--- src/rtl/alu_share_arbiter.sv ---
// Round-robin arbiter sharing one 8-bit ALU between two valid/ready requesters.
// Latency: grant in T, execute in T+1, tagged result held from T+2 until accepted.
// Backpressure: rsp_ready low holds the result and blocks all new grants.
module alu_share_arbiter #(
    parameter int W = 8
) (
    input  logic         clk,
    input  logic         rst_n,
    input  logic         req0_valid,
    input  logic [2:0]   req0_op,
    input  logic [W-1:0] req0_a,
    input  logic [W-1:0] req0_b,
    output logic         req0_ready,
    input  logic         req1_valid,
    input  logic [2:0]   req1_op,
    input  logic [W-1:0] req1_a,
    input  logic [W-1:0] req1_b,
    output logic         req1_ready,
    output logic         rsp_valid,
    output logic         rsp_id,
    output logic [W-1:0] rsp_data,
    output logic         rsp_carry,
    output logic         rsp_err,
    input  logic         rsp_ready,
    output logic         busy
);

    localparam logic [1:0] S_IDLE = 2'd0;
    localparam logic [1:0] S_EXEC = 2'd1;
    localparam logic [1:0] S_RESP = 2'd2;

    localparam logic [2:0] OP_SUM = 3'd0;
    localparam logic [2:0] OP_SUB = 3'd1;
    localparam logic [2:0] OP_AND = 3'd2;
    localparam logic [2:0] OP_OR  = 3'd3;
    localparam logic [2:0] OP_SHL = 3'd4;
    localparam logic [2:0] OP_SHR = 3'd5;

    logic [1:0]   r_state;
    logic         r_last;
    logic [2:0]   r_op;
    logic [W-1:0] r_a;
    logic [W-1:0] r_b;
    logic         r_id;

    logic         r_rsp_valid;
    logic         r_rsp_id;
    logic [W-1:0] r_rsp_data;
    logic         r_rsp_carry;
    logic         r_rsp_err;

    logic         w_idle;
    logic         w_grant;
    logic         w_grant_id;
    logic [W:0]   w_sum;
    logic [W:0]   w_sub;
    logic [W-1:0] w_data;
    logic         w_carry;
    logic         w_err;

    // Tie goes to whoever was not granted last; a lone request wins outright.
    // Ready depends only on state, valids and pointer, never on payload.
    assign w_idle     = (r_state == S_IDLE);
    assign w_grant    = w_idle & (req0_valid | req1_valid);
    assign w_grant_id = (req0_valid & req1_valid) ? ~r_last : req1_valid;

    // Readies are masked while reset is held so every output reads 0 during reset.
    assign req0_ready = rst_n & w_grant & ~w_grant_id;
    assign req1_ready = rst_n & w_grant &  w_grant_id;
    assign busy       = ~w_idle;

    assign rsp_valid  = r_rsp_valid;
    assign rsp_id     = r_rsp_id;
    assign rsp_data   = r_rsp_data;
    assign rsp_carry  = r_rsp_carry;
    assign rsp_err    = r_rsp_err;

    // Subtract as a + ~b + 1 so bit W is the no-borrow flag.
    assign w_sum = {1'b0, r_a} + {1'b0, r_b};
    assign w_sub = {1'b0, r_a} + {1'b0, ~r_b} + {{W{1'b0}}, 1'b1};

    // ALU on the captured operands; opcodes 6 and 7 flag an error with zero data.
    always_comb begin
        w_data  = '0;
        w_carry = 1'b0;
        w_err   = 1'b0;
        case (r_op)
            OP_SUM: begin
                w_data  = w_sum[W-1:0];
                w_carry = w_sum[W];
            end
            OP_SUB: begin
                w_data  = w_sub[W-1:0];
                w_carry = w_sub[W];
            end
            OP_AND: w_data = r_a & r_b;
            OP_OR:  w_data = r_a | r_b;
            OP_SHL: begin
                w_data  = {r_a[W-2:0], 1'b0};
                w_carry = r_a[W-1];
            end
            OP_SHR: begin
                w_data  = {1'b0, r_a[W-1:1]};
                w_carry = r_a[0];
            end
            default: w_err = 1'b1;
        endcase
    end

    // Sequencer: grant and capture in IDLE, one execute cycle, hold until accepted.
    always_ff @(posedge clk or negedge rst_n) begin
        if (!rst_n) begin
            r_state <= S_IDLE;
            r_last  <= 1'b1;
            r_op    <= '0;
            r_a     <= '0;
            r_b     <= '0;
            r_id    <= 1'b0;
        end else begin
            case (r_state)
                S_IDLE: begin
                    if (w_grant) begin
                        r_op    <= w_grant_id ? req1_op : req0_op;
                        r_a     <= w_grant_id ? req1_a  : req0_a;
                        r_b     <= w_grant_id ? req1_b  : req0_b;
                        r_id    <= w_grant_id;
                        r_last  <= w_grant_id;
                        r_state <= S_EXEC;
                    end
                end
                S_EXEC: r_state <= S_RESP;
                S_RESP: begin
                    if (r_rsp_valid && rsp_ready) begin
                        r_state <= S_IDLE;
                    end
                end
                default: r_state <= S_IDLE;
            endcase
        end
    end

    // Result register: loaded at the end of EXEC, valid dropped on the handshake.
    always_ff @(posedge clk or negedge rst_n) begin
        if (!rst_n) begin
            r_rsp_valid <= 1'b0;
            r_rsp_id    <= 1'b0;
            r_rsp_data  <= '0;
            r_rsp_carry <= 1'b0;
            r_rsp_err   <= 1'b0;
        end else if (r_state == S_EXEC) begin
            r_rsp_valid <= 1'b1;
            r_rsp_id    <= r_id;
            r_rsp_data  <= w_data;
            r_rsp_carry <= w_carry;
            r_rsp_err   <= w_err;
        end else if (r_state == S_RESP && r_rsp_valid && rsp_ready) begin
            r_rsp_valid <= 1'b0;
        end
    end

endmodule

--- config.mk ---
export PLATFORM = asap7
export DESIGN_NAME = alu_share_arbiter
export DESIGN_NICKNAME = d
export VERILOG_FILES = /design/src/rtl/alu_share_arbiter.sv
export SDC_FILE = /design/constraint.sdc
export NUM_CORES = 1
export LEC_CHECK = 0
export BUFFER_PORTS_ARGS = -buffer_cell BUFx2_ASAP7_75t_R
export CAP_MARGIN = 0
export CORE_MARGIN = 1
export CORE_UTILIZATION = 50
export CORNER = BC
export CTS_BUF_LIST = BUFx8_ASAP7_75t_R
export DETAILED_ROUTE_END_ITERATION = 10
export HOLD_SLACK_MARGIN = 8.0
export PLACE_DENSITY_LB_ADDON = 0.05
export SYNTH_ARGS = -nofsm -noshare
export SYNTH_HDL_FRONTEND = slang
export SYNTH_SLANG_ARGS = --single-unit
--- constraint.sdc ---
# times in ps, capacitances in fF
create_clock -name clk -period 329 [get_ports clk]
set_input_delay 32.9 -clock clk [delete_from_list [all_inputs] [get_ports clk]]
set_output_delay 32.9 -clock clk [all_outputs]
set_load 2 [all_outputs]
-- Word-level counts from Yosys, hierarchy flattened
Cells that the tools add are included.
- add/subtract/negate cells: 3
- equal/unequal tests: 9
- muxes and demuxes: 12
- bitwise operators: 12
- reduce and logical (&&, ||, !) cells: 9
- operator list (cell ; number):
    $pmux W8 S6 ; 1
    $add A8 B8 Y9 ; 2
    $mux W8 ; 2
    $add A9 B1 Y9 const B ; 1
    $and A8 B8 Y8 ; 1
    $not A8 Y8 ; 1
    $or A8 B8 Y8 ; 1
    $eq A3 B2 Y1 const B ; 2
    $eq A3 B3 Y1 const B ; 2
    $pmux W2 S3 ; 1
    $reduce_or A6 Y1 ; 1
    $and A1 B1 Y1 ; 5
    $mux W1 ; 4
    $mux W2 ; 2
    $pmux W1 S4 ; 1
    $reduce_and A2 Y1 ; 2
    $eq A3 B1 Y1 const B ; 1
    $logic_and A1 B1 Y1 ; 3
    $logic_not A3 Y1 ; 1
    $mux W3 ; 1
    $not A1 Y1 ; 3
    $eq A2 B1 Y1 const B ; 1
    $eq A2 B2 Y1 const B ; 1
    $logic_not A2 Y1 ; 1
    4 further kinds ; 4
- register bits after elaboration: 35
- input port bits: 43
- logic and storage cells: 56

-- Logic depth before layout (Yosys ltp)
Gate-level depths: netlist of run 1.
- depth in word-level cells: 5
- mapped depth: 11
- mapped depth without buffers: 10

-- Worst setup path after synthesis of run 1
Ideal clock, no wire load.
- path type: register to register
- from: register r_b[1]
- to: register r_rsp_data[7] (netlist: rsp_data[7])
- arrival: 247.6 ps
- data required time: 314.3 ps
- slack: 66.7 ps
- cell stages (with the launch flop): 11
- period minus slack after synthesis: 262.3 ps
- cell sequence: DFFASRHQNx1 INVx1 FAx1 INVx1 FAx1 MAJx2 OA221x2 AOI211x1 XNOR2x2 AND2x2 OA31x2
- word-level cells in the longest chain between the ends: 4
- elaborated cells between the ends (all ways): 5
- classes of those cells: 3 x add/sub; 1 x mux; 1 x bitwise
- ends and longest elaborated chain (item ; line ; text):
    start: declaration ; 43 ; logic [W-1:0] r_b;
    start signal: assignment ; 125 ; r_b <= w_grant_id ? req1_b : req0_b;
    $not A8 Y8 ; 80 ; assign w_sub = {1'b0, r_a} + {1'b0, ~r_b} + {{W{1'b0}}, 1'b1};
    $add A8 B8 Y9 ; 80 ;
    $add A9 B1 Y9 ; 80 ;
    $pmux W8 S6 (*) ; 87 ; case (r_op)
    end signal: assignment ; 153 ; r_rsp_data <= w_data;
    end: declaration ; 48 ; logic [W-1:0] r_rsp_data;
Every way passes the cells marked *; elsewhere a longest branch is shown, timed or not.
A chain may end at the register's enable or synchronous reset.

-- Final worst setup path of run 1
Same ends and word-level chain as after synthesis.

==> tab_implementation.tex, run 1 <==
\begin{tabular}{lr}
\hline
Metric & Value \\
\hline
\multicolumn{2}{l}{\textbf{Route}} \\
\quad Via count of the routed design & 3061 \\
\quad Detailed Routing Iterations Pass 1 & 4 \\
\quad Number of DRC violations after detailed routing & 0 \\
\quad Routed length per instance & 1.676 µm \\
\quad Detailed-route wire length & 798 µm \\
\quad Number of nets with antenna violations after detailed routing & 0 \\
\quad Iter 0 DRT Violations & 86 \\
\quad Via density per instance & 6.431 \\
\multicolumn{2}{l}{\textbf{Timing}} \\
\quad Number of setup violations in the final report & 0 \\
\quad Total count of max-transition violations in the final report & 0 \\
\quad Final total negative setup slack & 0 ps \\
\quad Slew of the pin with the lowest slew margin & 123.5 ps \\
\quad Max Fclk & 3.556 GHz \\
\quad Normalized max-slew margin & 0.6140 \\
\quad Largest clock skew in the final design & 2.783 ps \\
\quad Final critical delay including setup and external delays & 281.2 ps \\
\quad Worst hold slack & 14.23 ps \\
\quad Final hold violation count & 0 \\
\quad Setup repair after global routing missed its margin & no \\
\quad Share of the clock period used by the worst path & 0.8547 \\
\quad Worst Setup Slack, final & 47.79 ps \\
\multicolumn{2}{l}{\textbf{Finish}} \\
\quad Most frequent standard cell in the layout excluding fill and tap cells & BUFx2\_ASAP7\_75t\_R \\
\quad Synth-to-layout area growth & 14.03\% \\
\quad Commonest non-fill, non-tap cells in the layout & BUFx2\_ASAP7\_75t\_R, INVx1\_ASAP7\_75t\_R, DFFASRHQNx1\_ASAP7\_75t\_R, TIEHIx1\_ASAP7\_75t\_R, NAND2x1\_ASAP7\_75t\_R \\
\quad Layout cell share with drive strength beyond 1 & 0.4069 \\
\quad Summed area of non-filler cells in the final layout & 49.66 µm² \\
\quad Final standard cell utilization of the core & 0.5824 \\
\quad \# nets final & 453 \\
\quad Antenna Cells & 0 \\
\multicolumn{2}{l}{\textbf{Critical path}} \\
\quad CP Launch Type & register \\
\quad Worst-case register-to-register setup slack & 48 ps \\
\quad Required time of the worst setup path & 351 ps \\
\quad Total buffers and inverters traversed by the critical path & 2 \\
\quad Worst r2r src & r\_b[1] \\
\quad Critical Path Max Stage Delay & 55 ps \\
\quad Setup CP Type & register to register \\
\quad Crit path max-delay cell type & DFFASRHQNx1\_ASAP7\_75t\_R \\
\quad Dominant delay contributor by cell family on the critical path & adder cells \\
\quad Worst path cell trace & INVx1 -> FAx1 -> INVx1 -> FAx1 -> MAJx2 -> OA221x2 -> AOI211x1 -> XNOR2x2 -> AND2x2 -> OA31x2 \\
\quad Crit. Startpoint & r\_b[1] \\
\quad Critical Path End Type & register \\
\quad CP Max Fanout & 5 \\
\quad Path depth of the worst reg2reg path & 10 \\
\quad Terminus of the critical flop-to-flop path & rsp\_data[7] \\
\quad Crit path arrival time & 303 ps \\
\multicolumn{2}{l}{\textbf{Power}} \\
\quad Clock group share of total power & 0.078 \\
\quad Sw Share & 0.4274 \\
\quad Pleak & 26.72 nW \\
\quad Power dissipated by switching net loads & 0.7190 mW \\
\quad Total power per unit cell area & 33870 nW/µm² \\
\quad Share of total power in sequential cells & 0.286 \\
\quad Worst vdd ir & 6.482 mV \\
\quad Proportion of power drawn by combinational gates & 0.636 \\
\quad Internal power & 0.9631 mW \\
\multicolumn{2}{l}{\textbf{Synthesis}} \\
\quad Main area contributors after synthesis & DFFASRHQNx1\_ASAP7\_75t\_R, OA211x2\_ASAP7\_75t\_R, AOI21x1\_ASAP7\_75t\_R \\
\quad Total standard cell area after synthesis & 43.55 µm² \\
\quad Most common flop cell mapped by yosys & DFFASRHQNx1\_ASAP7\_75t\_R \\
\quad Avg Inst Size Synth & 0.1300 µm² \\
\quad Top-area cell type share of the netlist area & 0.3047 \\
\quad Post-synthesis async set-or-reset flop share & 1.000 \\
\quad Share of synthesized area occupied by flip-flops and latches & 0.3047 \\
\quad Gate Count Post-Synth & 335 \\
\quad Number of distinct library cells after synthesis & 44 \\
\quad Flip-flop and latch count after synthesis & 35 \\
\quad Largest area contributor in the synthesized netlist & DFFASRHQNx1\_ASAP7\_75t\_R \\
\quad Yosys warns & 1 \\
\multicolumn{2}{l}{\textbf{Global route}} \\
\quad Via count of the first global-routing pass & 3003 \\
\quad Maximum number of pins on one net before global-route repair & 42 \\
\quad Wire length of the first global-routing pass & 1350 µm \\
\quad Total global routing overflow & 0 \\
\quad GRT Resource Usage Total & 0.08160 \\
\multicolumn{2}{l}{\textbf{Placed design}} \\
\quad Instance area at placement & 48.60 µm² \\
\quad Port buffer count & 57 \\
\quad GP Congestion & 0.5637 \\
\quad Worst setup timing slack at the placement stage & 52.31 ps \\
\quad Final HPWL from detailed placement & 639.4 µm \\
\multicolumn{2}{l}{\textbf{Clocking}} \\
\quad PostCTS Resize Cnt & 0 \\
\quad Number of clock sinks & 35 \\
\quad Number of buffers on the longest clock path & 2 \\
\quad Number of buffers inserted during clock tree synthesis & 5 \\
\quad Post-CTS Setup Repair Bufs & 0 \\
\quad Clock tree from TritonCTS & built \\
\quad Post-CTS Hold Buffers & 0 \\
\quad Number of H-tree branching levels & 2 \\
\quad Cell chosen for the clock root & BUFx8\_ASAP7\_75t\_R \\
\quad Clock latency on the worst-skew pair & 37 ps \\
\quad Clock input transition at the sequential cells of the worst setup and hold paths & 14 ps \\
\multicolumn{2}{l}{\textbf{Outcome}} \\
\quad Status & completed \\
\multicolumn{2}{l}{\textbf{Die}} \\
\quad Vertical die dimension & 11.33 µm \\
\quad Initial core utilization & 0.5108 \\
\quad Top-level I/O count & 58 \\
\quad Standard cell core area & 85.26 µm² \\
\quad Core Rows & 34 \\
\quad Full die area & 128.4 µm² \\
\quad Die X & 11.33 µm \\
\multicolumn{2}{l}{\textbf{Flow run}} \\
\quad Number of max-cap violations & 0 \\
\multicolumn{2}{l}{\textbf{Worst hold path}} \\
\quad Worst min-delay path category & primary input to async pin \\
\hline
\end{tabular}
kinds of logic after synthesis:
group           count (synthesis)  share of synthesized area
other cells                     1                   0.001004
compound gates                106                     0.2956
flops                          35                     0.3047
simple gates                   82                     0.1734
buf+inv                        81                     0.1192
fa+ha+maj                      15                    0.05022
xor+xnor                       15                    0.05591
power by group through the flow:
stage,clock (mW),sequential [mW],combinational (mW)
floorplan,0,0.354,1.14
global placement,0,0.484,1.06
detailed placement,0,0.486,1.07
CTS,0.133,0.482,1.07
global route,0.138,0.494,1.12
finish,0.131,0.482,1.07
metal layers:
metal / up-vias / global-route usage / routed length [µm] / part of all wire
M7: - / 0 / 0 / 0
M6: 2 / 0 / 0 / 0
M5: 3 / 0.02732 / 33 / 0.041
M4: 29 / 0.02763 / 68 / 0.085
M3: 141 / 0.1631 / 383 / 0.48
M2: 1646 / 0.1813 / 311 / 0.39
M1: 1240 / - / - / -
stage by stage:
step	instances	total power, mW
final	476	1.682
after global routing	476	1.748
after CTS	476	1.687
after floorplan	369	1.492
after detailed placement	468	1.556
after global placement	468	1.549
state kept, by name, indices dropped and copies added, names as in the netlist:
register	flops
r_a	8
r_b	8
r_id	1
r_last	1
r_op	3
r_state	2
rsp_carry	1
rsp_data	8
rsp_err	1
rsp_id	1
rsp_valid	1
how the worst max path moves through the flow:
stage                  end  slack [ps]  cells after the start
2_1_floorplan  rsp_data[7]          67                     10
3_3_place_gp   rsp_data[7]          58                     10
3_5_place_dp   rsp_data[7]          52                     10
4_1_cts        rsp_data[7]          50                     10
5_1_grt        rsp_data[7]          42                     10
6_report       rsp_data[7]          48                     10
cells in the mapped netlist (7+ instances only):
| master | instances |
|---|---|
| AND2x2_ASAP7_75t_R | 11 |
| AND3x1_ASAP7_75t_R | 10 |
| AO21x1_ASAP7_75t_R | 12 |
| AOI21x1_ASAP7_75t_R | 23 |
| BUFx2_ASAP7_75t_R | 16 |
| DFFASRHQNx1_ASAP7_75t_R | 35 |
| INVx1_ASAP7_75t_R | 50 |
| MAJx2_ASAP7_75t_R | 12 |
| NAND2x1_ASAP7_75t_R | 29 |
| NOR2x1_ASAP7_75t_R | 7 |
| OA211x2_ASAP7_75t_R | 27 |
| OA21x2_ASAP7_75t_R | 13 |
| OR3x1_ASAP7_75t_R | 9 |
| XNOR2x2_ASAP7_75t_R | 8 |
final cells by class:
type / count / area, µm²
clock buffers: 5 / 0.8748
repair buffers: 58 / 4.243
well taps: 68 / 1.983
clock inverters: 3 / 0.1895
flip-flops and latches: 35 / 13.27
tie cells: 35 / 1.531
inverters: 54 / 2.522
fillers: 514 / 35.60
multi-input cells: 218 / 25.05
(Power assumes the default switching activity.)
==> inputs of run 2 (changes only) <==
--- a/config.mk
+++ b/config.mk
@@ -7,8 +7,10 @@
 export LEC_CHECK = 0
 export BUFFER_PORTS_ARGS = -buffer_cell BUFx2_ASAP7_75t_R
 export CAP_MARGIN = 0
+export CELL_PAD_IN_SITES_DETAIL_PLACEMENT = 1
+export CELL_PAD_IN_SITES_GLOBAL_PLACEMENT = 2
 export CORE_MARGIN = 1
-export CORE_UTILIZATION = 50
+export CORE_UTILIZATION = 35
 export CORNER = BC
 export CTS_BUF_LIST = BUFx8_ASAP7_75t_R
 export DETAILED_ROUTE_END_ITERATION = 10
==> run 2 against run 1 <==
Net effect: sequential cell count is the same; combinational power is essentially flat; register-to-register slack is essentially flat; worst setup slack gained 0.073 ps; first-iteration DRC count grew 4.7%; die area grew 35%; largest cell class unchanged; largest power group unchanged.
==> tab_implementation.tex, run 2 (synthesis gave the netlist of run 1 again) <==
\begin{tabular}{lr}
\hline
Metric & Value \\
\hline
\multicolumn{2}{l}{\textbf{Clocking}} \\
\quad Clock input transition at the sequential cells of the worst setup and hold paths & 12 ps \\
\quad Number of buffers inserted during clock tree synthesis & 5 \\
\quad Number of buffers on the longest clock path & 2 \\
\quad Clock latency on the worst-skew pair & 37 ps \\
\quad Cell chosen for the clock root & BUFx8\_ASAP7\_75t\_R \\
\quad Post-CTS Hold Buffers & 0 \\
\quad Post-CTS Setup Repair Bufs & 0 \\
\quad Number of clock sinks & 35 \\
\quad Number of H-tree branching levels & 2 \\
\quad PostCTS Resize Cnt & 0 \\
\quad Clock tree from TritonCTS & built \\
\multicolumn{2}{l}{\textbf{Timing}} \\
\quad Largest clock skew in the final design & 2.023 ps \\
\quad Final critical delay including setup and external delays & 281.1 ps \\
\quad Normalized max-slew margin & 0.5917 \\
\quad Number of setup violations in the final report & 0 \\
\quad Max Fclk & 3.557 GHz \\
\quad Total count of max-transition violations in the final report & 0 \\
\quad Share of the clock period used by the worst path & 0.8545 \\
\quad Final total negative setup slack & 0 ps \\
\quad Setup repair after global routing missed its margin & no \\
\quad Final hold violation count & 0 \\
\quad Slew of the pin with the lowest slew margin & 130.7 ps \\
\multicolumn{2}{l}{\textbf{Die}} \\
\quad Die X & 13.15 µm \\
\quad Vertical die dimension & 13.15 µm \\
\quad Full die area & 173.0 µm² \\
\quad Top-level I/O count & 58 \\
\quad Core Rows & 41 \\
\quad Standard cell core area & 123.1 µm² \\
\quad Initial core utilization & 0.3537 \\
\multicolumn{2}{l}{\textbf{Power}} \\
\quad Worst vdd ir & 9.106 mV \\
\quad Clock group share of total power & 0.088 \\
\quad Sw Share & 0.4279 \\
\quad Power dissipated by switching net loads & 0.7348 mW \\
\quad Pleak & 27.02 nW \\
\quad Total power per unit cell area & 34070 nW/µm² \\
\quad Internal power & 0.9823 mW \\
\quad Proportion of power drawn by combinational gates & 0.639 \\
\quad Share of total power in sequential cells & 0.274 \\
\multicolumn{2}{l}{\textbf{Finish}} \\
\quad Filler Cell Count & 805 \\
\quad Layout cell share with drive strength beyond 1 & 0.4122 \\
\quad Synth-to-layout area growth & 15.74\% \\
\quad Antenna Cells & 0 \\
\quad Most frequent standard cell in the layout excluding fill and tap cells & BUFx2\_ASAP7\_75t\_R \\
\quad \# nets final & 455 \\
\quad Final standard cell utilization of the core & 0.4093 \\
\quad Commonest non-fill, non-tap cells in the layout & BUFx2\_ASAP7\_75t\_R, INVx1\_ASAP7\_75t\_R, DFFASRHQNx1\_ASAP7\_75t\_R, TIEHIx1\_ASAP7\_75t\_R, NAND2x1\_ASAP7\_75t\_R \\
\multicolumn{2}{l}{\textbf{Route}} \\
\quad Routed length per instance & 1.858 µm \\
\quad Detailed Routing Iterations Pass 1 & 3 \\
\quad Number of DRC violations after detailed routing & 0 \\
\quad Detailed-route wire length & 914 µm \\
\quad Via density per instance & 6.303 \\
\quad Via count of the routed design & 3101 \\
\quad Iter 0 DRT Violations & 90 \\
\quad Number of nets with antenna violations after detailed routing & 0 \\
\multicolumn{2}{l}{\textbf{Placed design}} \\
\quad GP Congestion & 0.5393 \\
\quad Final HPWL from detailed placement & 726.8 µm \\
\quad Port buffer count & 57 \\
\multicolumn{2}{l}{\textbf{Global route}} \\
\quad Total global routing overflow & 0 \\
\quad Via count of the first global-routing pass & 2980 \\
\quad Wire length of the first global-routing pass & 1508 µm \\
\quad GRT Resource Usage Total & 0.06616 \\
\quad Maximum number of pins on one net before global-route repair & 42 \\
\multicolumn{2}{l}{\textbf{Critical path}} \\
\quad CP Launch Type & register \\
\quad Worst-case register-to-register setup slack & 48 ps \\
\quad Critical Path End Type & register \\
\quad Critical Path Max Stage Delay & 55 ps \\
\quad Crit path arrival time & 304 ps \\
\quad Required time of the worst setup path & 352 ps \\
\quad Worst r2r src & r\_b[1] \\
\quad CP Max Fanout & 5 \\
\quad Worst path cell trace & INVx1 -> FAx1 -> INVx1 -> FAx1 -> MAJx2 -> OA221x2 -> AOI211x1 -> XNOR2x2 -> AND2x2 -> OA31x2 \\
\quad Crit path max-delay cell type & DFFASRHQNx1\_ASAP7\_75t\_R \\
\quad Crit. Startpoint & r\_b[1] \\
\quad Total buffers and inverters traversed by the critical path & 2 \\
\quad Dominant delay contributor by cell family on the critical path & adder cells \\
\quad Setup CP Type & register to register \\
\multicolumn{2}{l}{\textbf{Flow run}} \\
\quad Number of max-cap violations & 0 \\
\multicolumn{2}{l}{\textbf{Worst hold path}} \\
\quad Worst min-delay path category & primary input to async pin \\
\multicolumn{2}{l}{\textbf{Outcome}} \\
\quad Status & completed \\
\hline
\end{tabular}
==> run 2: final timing paths <==
kind	end	cells past startpoint
setup reg to reg	rsp_data[7]	10
hold / removal	r_a[6]	1
min in group clk	rsp_valid	3
hold reg to reg	rsp_err	1
max in group asynchronous	r_last	1
setup / recovery	rsp_data[7]	10
==> run 2: layout make-up <==
| type | instances | area (µm²) | share of cell area |
|---|---|---|---|
| multi-input combinational | 218 | 25.05 | 0.4970 |
| sequential | 35 | 13.27 | 0.2632 |
| timing repair buffer | 60 | 4.418 | 0.08765 |
| inverter | 54 | 2.522 | 0.05004 |
| tap | 82 | 2.391 | 0.04744 |
| tie | 35 | 1.531 | 0.03037 |
| clock buffer | 6 | 1.050 | 0.02083 |
| clock inverter | 2 | 0.1750 | 0.003471 |
==> run 2: worst register-to-register path: cells and delay by family (launching register included) <==
| kind | cells | stage delay [ps] |
|---|---|---|
| buffers and inverters | 2 | 42 |
| flip-flops | 1 | 55 |
| XOR/XNOR | 1 | 23 |
| adder cells (fa/ha/maj) | 3 | 75 |
| AO/OA/AOI/OAI | 3 | 57 |
| AND/OR/NAND/NOR | 1 | 14 |
==> run 2: power by group through the flow <==
stage	Combinational (mW)	Sequential [mW]	Clock [mW]
3_5_place_dp	1.10	0.477	0
4_1_cts	1.10	0.473	0.153
6_report	1.10	0.470	0.150
5_1_grt	1.15	0.483	0.158
3_3_place_gp	1.10	0.474	0
2_1_floorplan	1.14	0.354	0
==> run 2: through the flow <==
| step | setup slack, ps | power (mW) | instances | hold slack [ps] | cell area, µm² |
|---|---|---|---|---|---|
| after floorplan | 66.69 | 1.492 | 369 | 7.108 | 45.04 |
| after global placement | 56.91 | 1.575 | 484 | 38.16 | 49.18 |
| after detailed placement | 50.60 | 1.579 | 484 | 38.26 | 49.18 |
| after CTS | 48.02 | 1.729 | 492 | 17.03 | 50.40 |
| after global routing | 38.20 | 1.792 | 492 | 16.78 | 50.40 |
| final | 47.86 | 1.717 | 492 | 15.87 | 50.40 |
==> run 2: routing by layer <==
| metal | routed length [µm] | vias to the layer above | GRT usage | share of wire |
|---|---|---|---|---|
| M1 | - | 1244 | - | - |
| M2 | 396 | 1724 | 0.1559 | 0.43 |
| M3 | 438 | 99 | 0.1281 | 0.48 |
| M4 | 45 | 34 | 0.01908 | 0.049 |
| M5 | 33 | 0 | 0.02096 | 0.036 |
| M6 | 0 | 0 | 0 | 0 |
| M7 | 0 | - | 0 | 0 |
==> inputs of run 3 (changes only) <==
--- a/config.mk
+++ b/config.mk
@@ -5,6 +5,7 @@
 export SDC_FILE = /design/constraint.sdc
 export NUM_CORES = 1
 export LEC_CHECK = 0
+export ABC_AREA = 1
 export BUFFER_PORTS_ARGS = -buffer_cell BUFx2_ASAP7_75t_R
 export CAP_MARGIN = 0
 export CELL_PAD_IN_SITES_DETAIL_PLACEMENT = 1
==> run 3 against run 2 <==
Net effect: register-to-register slack better by 17 ps; wire length up 1.8%; non-clock buffer count unchanged; critical path type unchanged; largest cell class unchanged; highest routed layer unchanged.
==> tab_implementation.tex, run 3 <==
\begin{tabular}{lr}
\hline
Metric & Value \\
\hline
\multicolumn{2}{l}{\textbf{Outcome}} \\
\quad Status & completed \\
\multicolumn{2}{l}{\textbf{Critical path}} \\
\quad Worst path cell trace & INVx1 -> FAx1 -> INVx1 -> FAx1 -> NOR2x1 -> AO21x1 -> XOR2x2 -> AOI21x1 -> AOI21x1 \\
\quad Crit path arrival time & 288 ps \\
\quad Crit path max-delay cell type & DFFASRHQNx1\_ASAP7\_75t\_R \\
\quad Critical Path End Type & register \\
\quad Total buffers and inverters traversed by the critical path & 2 \\
\quad Critical Path Max Stage Delay & 57 ps \\
\quad Required time of the worst setup path & 353 ps \\
\quad CP Launch Type & register \\
\quad CP Max Fanout & 5 \\
\quad Setup CP Type & register to register \\
\quad Dominant delay contributor by cell family on the critical path & adder cells \\
\multicolumn{2}{l}{\textbf{Clocking}} \\
\quad Clock input transition at the sequential cells of the worst setup and hold paths & 13 ps \\
\quad Number of buffers inserted during clock tree synthesis & 5 \\
\quad Number of buffers on the longest clock path & 2 \\
\quad PostCTS Resize Cnt & 0 \\
\quad Number of clock sinks & 35 \\
\quad Number of H-tree branching levels & 2 \\
\quad Clock tree from TritonCTS & built \\
\quad Post-CTS Hold Buffers & 0 \\
\quad Post-CTS Setup Repair Bufs & 0 \\
\quad Clock latency on the worst-skew pair & 37 ps \\
\quad Cell chosen for the clock root & BUFx8\_ASAP7\_75t\_R \\
\multicolumn{2}{l}{\textbf{Synthesis}} \\
\quad Gate Count Post-Synth & 344 \\
\quad Main area contributors after synthesis & DFFASRHQNx1\_ASAP7\_75t\_R, AO21x1\_ASAP7\_75t\_R, NAND2x1\_ASAP7\_75t\_R \\
\quad Largest area contributor in the synthesized netlist & DFFASRHQNx1\_ASAP7\_75t\_R \\
\quad Top cell types by occurrence after synthesis & AO21x1\_ASAP7\_75t\_R, INVx1\_ASAP7\_75t\_R, DFFASRHQNx1\_ASAP7\_75t\_R, NAND2x1\_ASAP7\_75t\_R \\
\quad Flip-flop and latch count after synthesis & 35 \\
\quad Yosys warns & 1 \\
\quad Top-area cell type share of the netlist area & 0.3165 \\
\quad Avg Inst Size Synth & 0.1219 µm² \\
\quad Number of distinct library cells after synthesis & 36 \\
\quad Share of synthesized area occupied by flip-flops and latches & 0.3165 \\
\quad Count leader, synth & AO21x1\_ASAP7\_75t\_R \\
\quad Most common flop cell mapped by yosys & DFFASRHQNx1\_ASAP7\_75t\_R \\
\quad Total standard cell area after synthesis & 41.92 µm² \\
\quad Post-synthesis async set-or-reset flop share & 1.000 \\
\multicolumn{2}{l}{\textbf{Timing}} \\
\quad Largest clock skew in the final design & 1.559 ps \\
\quad Number of setup violations in the final report & 0 \\
\quad Final critical delay including setup and external delays & 264.5 ps \\
\quad Final hold violation count & 0 \\
\quad Final total negative setup slack & 0 ps \\
\quad Setup repair after global routing missed its margin & no \\
\quad Slew of the pin with the lowest slew margin & 135.9 ps \\
\quad Total count of max-transition violations in the final report & 0 \\
\quad Max Fclk & 3.780 GHz \\
\quad Share of the clock period used by the worst path & 0.8040 \\
\quad Normalized max-slew margin & 0.5752 \\
\multicolumn{2}{l}{\textbf{Route}} \\
\quad Iter 0 DRT Violations & 53 \\
\quad Number of DRC violations after detailed routing & 0 \\
\quad Via count of the routed design & 3079 \\
\quad Total M4 wirelength after detailed routing & 81 µm \\
\quad Via density per instance & 6.037 \\
\quad Number of nets with antenna violations after detailed routing & 0 \\
\quad Routed length per instance & 1.824 µm \\
\quad Wire length the detailed router placed on M2 & 398 µm \\
\quad Uppermost metal layer occupied by signal nets & M5 \\
\quad Detailed-route wire length & 930 µm \\
\quad Detailed Routing Iterations Pass 1 & 4 \\
\quad Detail Route M3 WL & 426 µm \\
\multicolumn{2}{l}{\textbf{Global route}} \\
\quad Via count of the first global-routing pass & 3083 \\
\quad Maximum number of pins on one net before global-route repair & 38 \\
\quad Wire length of the first global-routing pass & 1508 µm \\
\quad GRT Resource Usage Total & 0.07151 \\
\quad Total global routing overflow & 0 \\
\multicolumn{2}{l}{\textbf{Die}} \\
\quad Standard cell core area & 117.8 µm² \\
\quad Core Rows & 40 \\
\quad Full die area & 167.5 µm² \\
\quad Initial core utilization & 0.3558 \\
\quad Vertical die dimension & 12.94 µm \\
\quad Top-level I/O count & 58 \\
\quad Die X & 12.94 µm \\
\multicolumn{2}{l}{\textbf{Finish}} \\
\quad Most frequent standard cell in the layout excluding fill and tap cells & AO21x1\_ASAP7\_75t\_R \\
\quad \# nets final & 475 \\
\quad Antenna Cells & 0 \\
\quad Filler Cell Count & 809 \\
\quad Synth-to-layout area growth & 18.85\% \\
\quad Commonest non-fill, non-tap cells in the layout & AO21x1\_ASAP7\_75t\_R, BUFx2\_ASAP7\_75t\_R, INVx1\_ASAP7\_75t\_R \\
\quad Layout cell share with drive strength beyond 1 & 0.3279 \\
\quad Final standard cell utilization of the core & 0.4229 \\
\multicolumn{2}{l}{\textbf{Placed design}} \\
\quad GP Congestion & 0.5636 \\
\quad Port buffer count & 57 \\
\quad Final HPWL from detailed placement & 770.8 µm \\
\multicolumn{2}{l}{\textbf{Power}} \\
\quad Worst vdd ir & 7.954 mV \\
\quad Pleak & 25.27 nW \\
\quad Total power per unit cell area & 34880 nW/µm² \\
\multicolumn{2}{l}{\textbf{Worst hold path}} \\
\quad Worst min-delay path category & primary input to async pin \\
\multicolumn{2}{l}{\textbf{Flow run}} \\
\quad Number of max-cap violations & 0 \\
\hline
\end{tabular}
==> run 3: changes by cell type after synthesis, moves of 7 or more <==
cell and change:
OR3x1_ASAP7_75t_R -7, OA211x2_ASAP7_75t_R -22, OA21x2_ASAP7_75t_R +11, NOR2x1_ASAP7_75t_R +17, BUFx2_ASAP7_75t_R -8, AO21x1_ASAP7_75t_R +50
MAJx2_ASAP7_75t_R -10
==> run 3: cell families after synthesis <==
family,Yosys count,synth area share
AOI/OAI and AO/OA,131,0.3193
DFF,35,0.3165
and+or+nand+nor,91,0.2066
xor gates and xnor gates,11,0.04209
buffers and inverters,70,0.09357
other,1,0.001043
adders and majority gates,5,0.02087
==> run 3: path summary, 6_finish.rpt <==
| path | startpoint | slack (ps) | cells after the start | to |
|---|---|---|---|---|
| hold / removal | rst_n | 12 | 1 | rsp_id |
| min in group clk | rsp_ready | 13 | 3 | rsp_valid |
| setup / recovery | r_a[1] | 64 | 9 | rsp_data[5] |
| hold reg to reg | rsp_data[2] | 40 | 1 | rsp_data[2] |
| max in group asynchronous | rst_n | 266 | 1 | r_last |
| setup reg to reg | r_a[1] | 64 | 9 | rsp_data[5] |
==> run 3: worst reg2reg max path, delay by kind of cell (launching register included) <==
family,cells,stage delay [ps]
DFF,1,57
AOI/OAI and AO/OA,3,39
xor gates and xnor gates,1,24
adders and majority gates,2,68
and+or+nand+nor,1,21
buffers and inverters,2,42
==> run 3: cell type report <==
cell class	instances	area, µm²	share of cell area
Multi-Input combinational cell	238	24.68	0.4955
Sequential cell	35	13.27	0.2663
Timing Repair Buffer	60	4.418	0.08867
Inverter	54	2.435	0.04887
Tap cell	80	2.333	0.04682
Tie cell	35	1.531	0.03073
Clock buffer	5	0.8748	0.01756
Clock inverter	3	0.2770	0.005560
==> run 3: power by group <==
| group | internal (mW) | leakage (nW) | total (mW) | switching, mW |
|---|---|---|---|---|
| registers | 0.291 | 4.20 | 0.392 | 0.101 |
| logic | 0.546 | 20.1 | 1.20 | 0.656 |
| clock network | 0.0750 | 0.973 | 0.144 | 0.0687 |
==> run 3: stage by stage <==
| stage | total power, mW | setup slack, ps | area, µm² | cells | hold slack, ps |
|---|---|---|---|---|---|
| 2_1_floorplan | 1.479 | 81.11 | 43.40 | 378 | 7.108 |
| 3_3_place_gp | 1.602 | 68.39 | 48.67 | 502 | 40.22 |
| 3_5_place_dp | 1.609 | 64.62 | 48.67 | 502 | 40.42 |
| 4_1_cts | 1.753 | 62.48 | 49.82 | 510 | 12.34 |
| 5_1_grt | 1.821 | 52.83 | 49.82 | 510 | 12.46 |
| 6_report | 1.738 | 64.47 | 49.82 | 510 | 12.01 |
==> run 3: layer usage <==
layer / track usage / vias up
M1: - / 1260
M2: 0.1681 / 1669
M3: 0.1350 / 126
M4: 0.02967 / 24
M5: 0.01878 / 0
M6: 0 / 0
M7: 0 / -
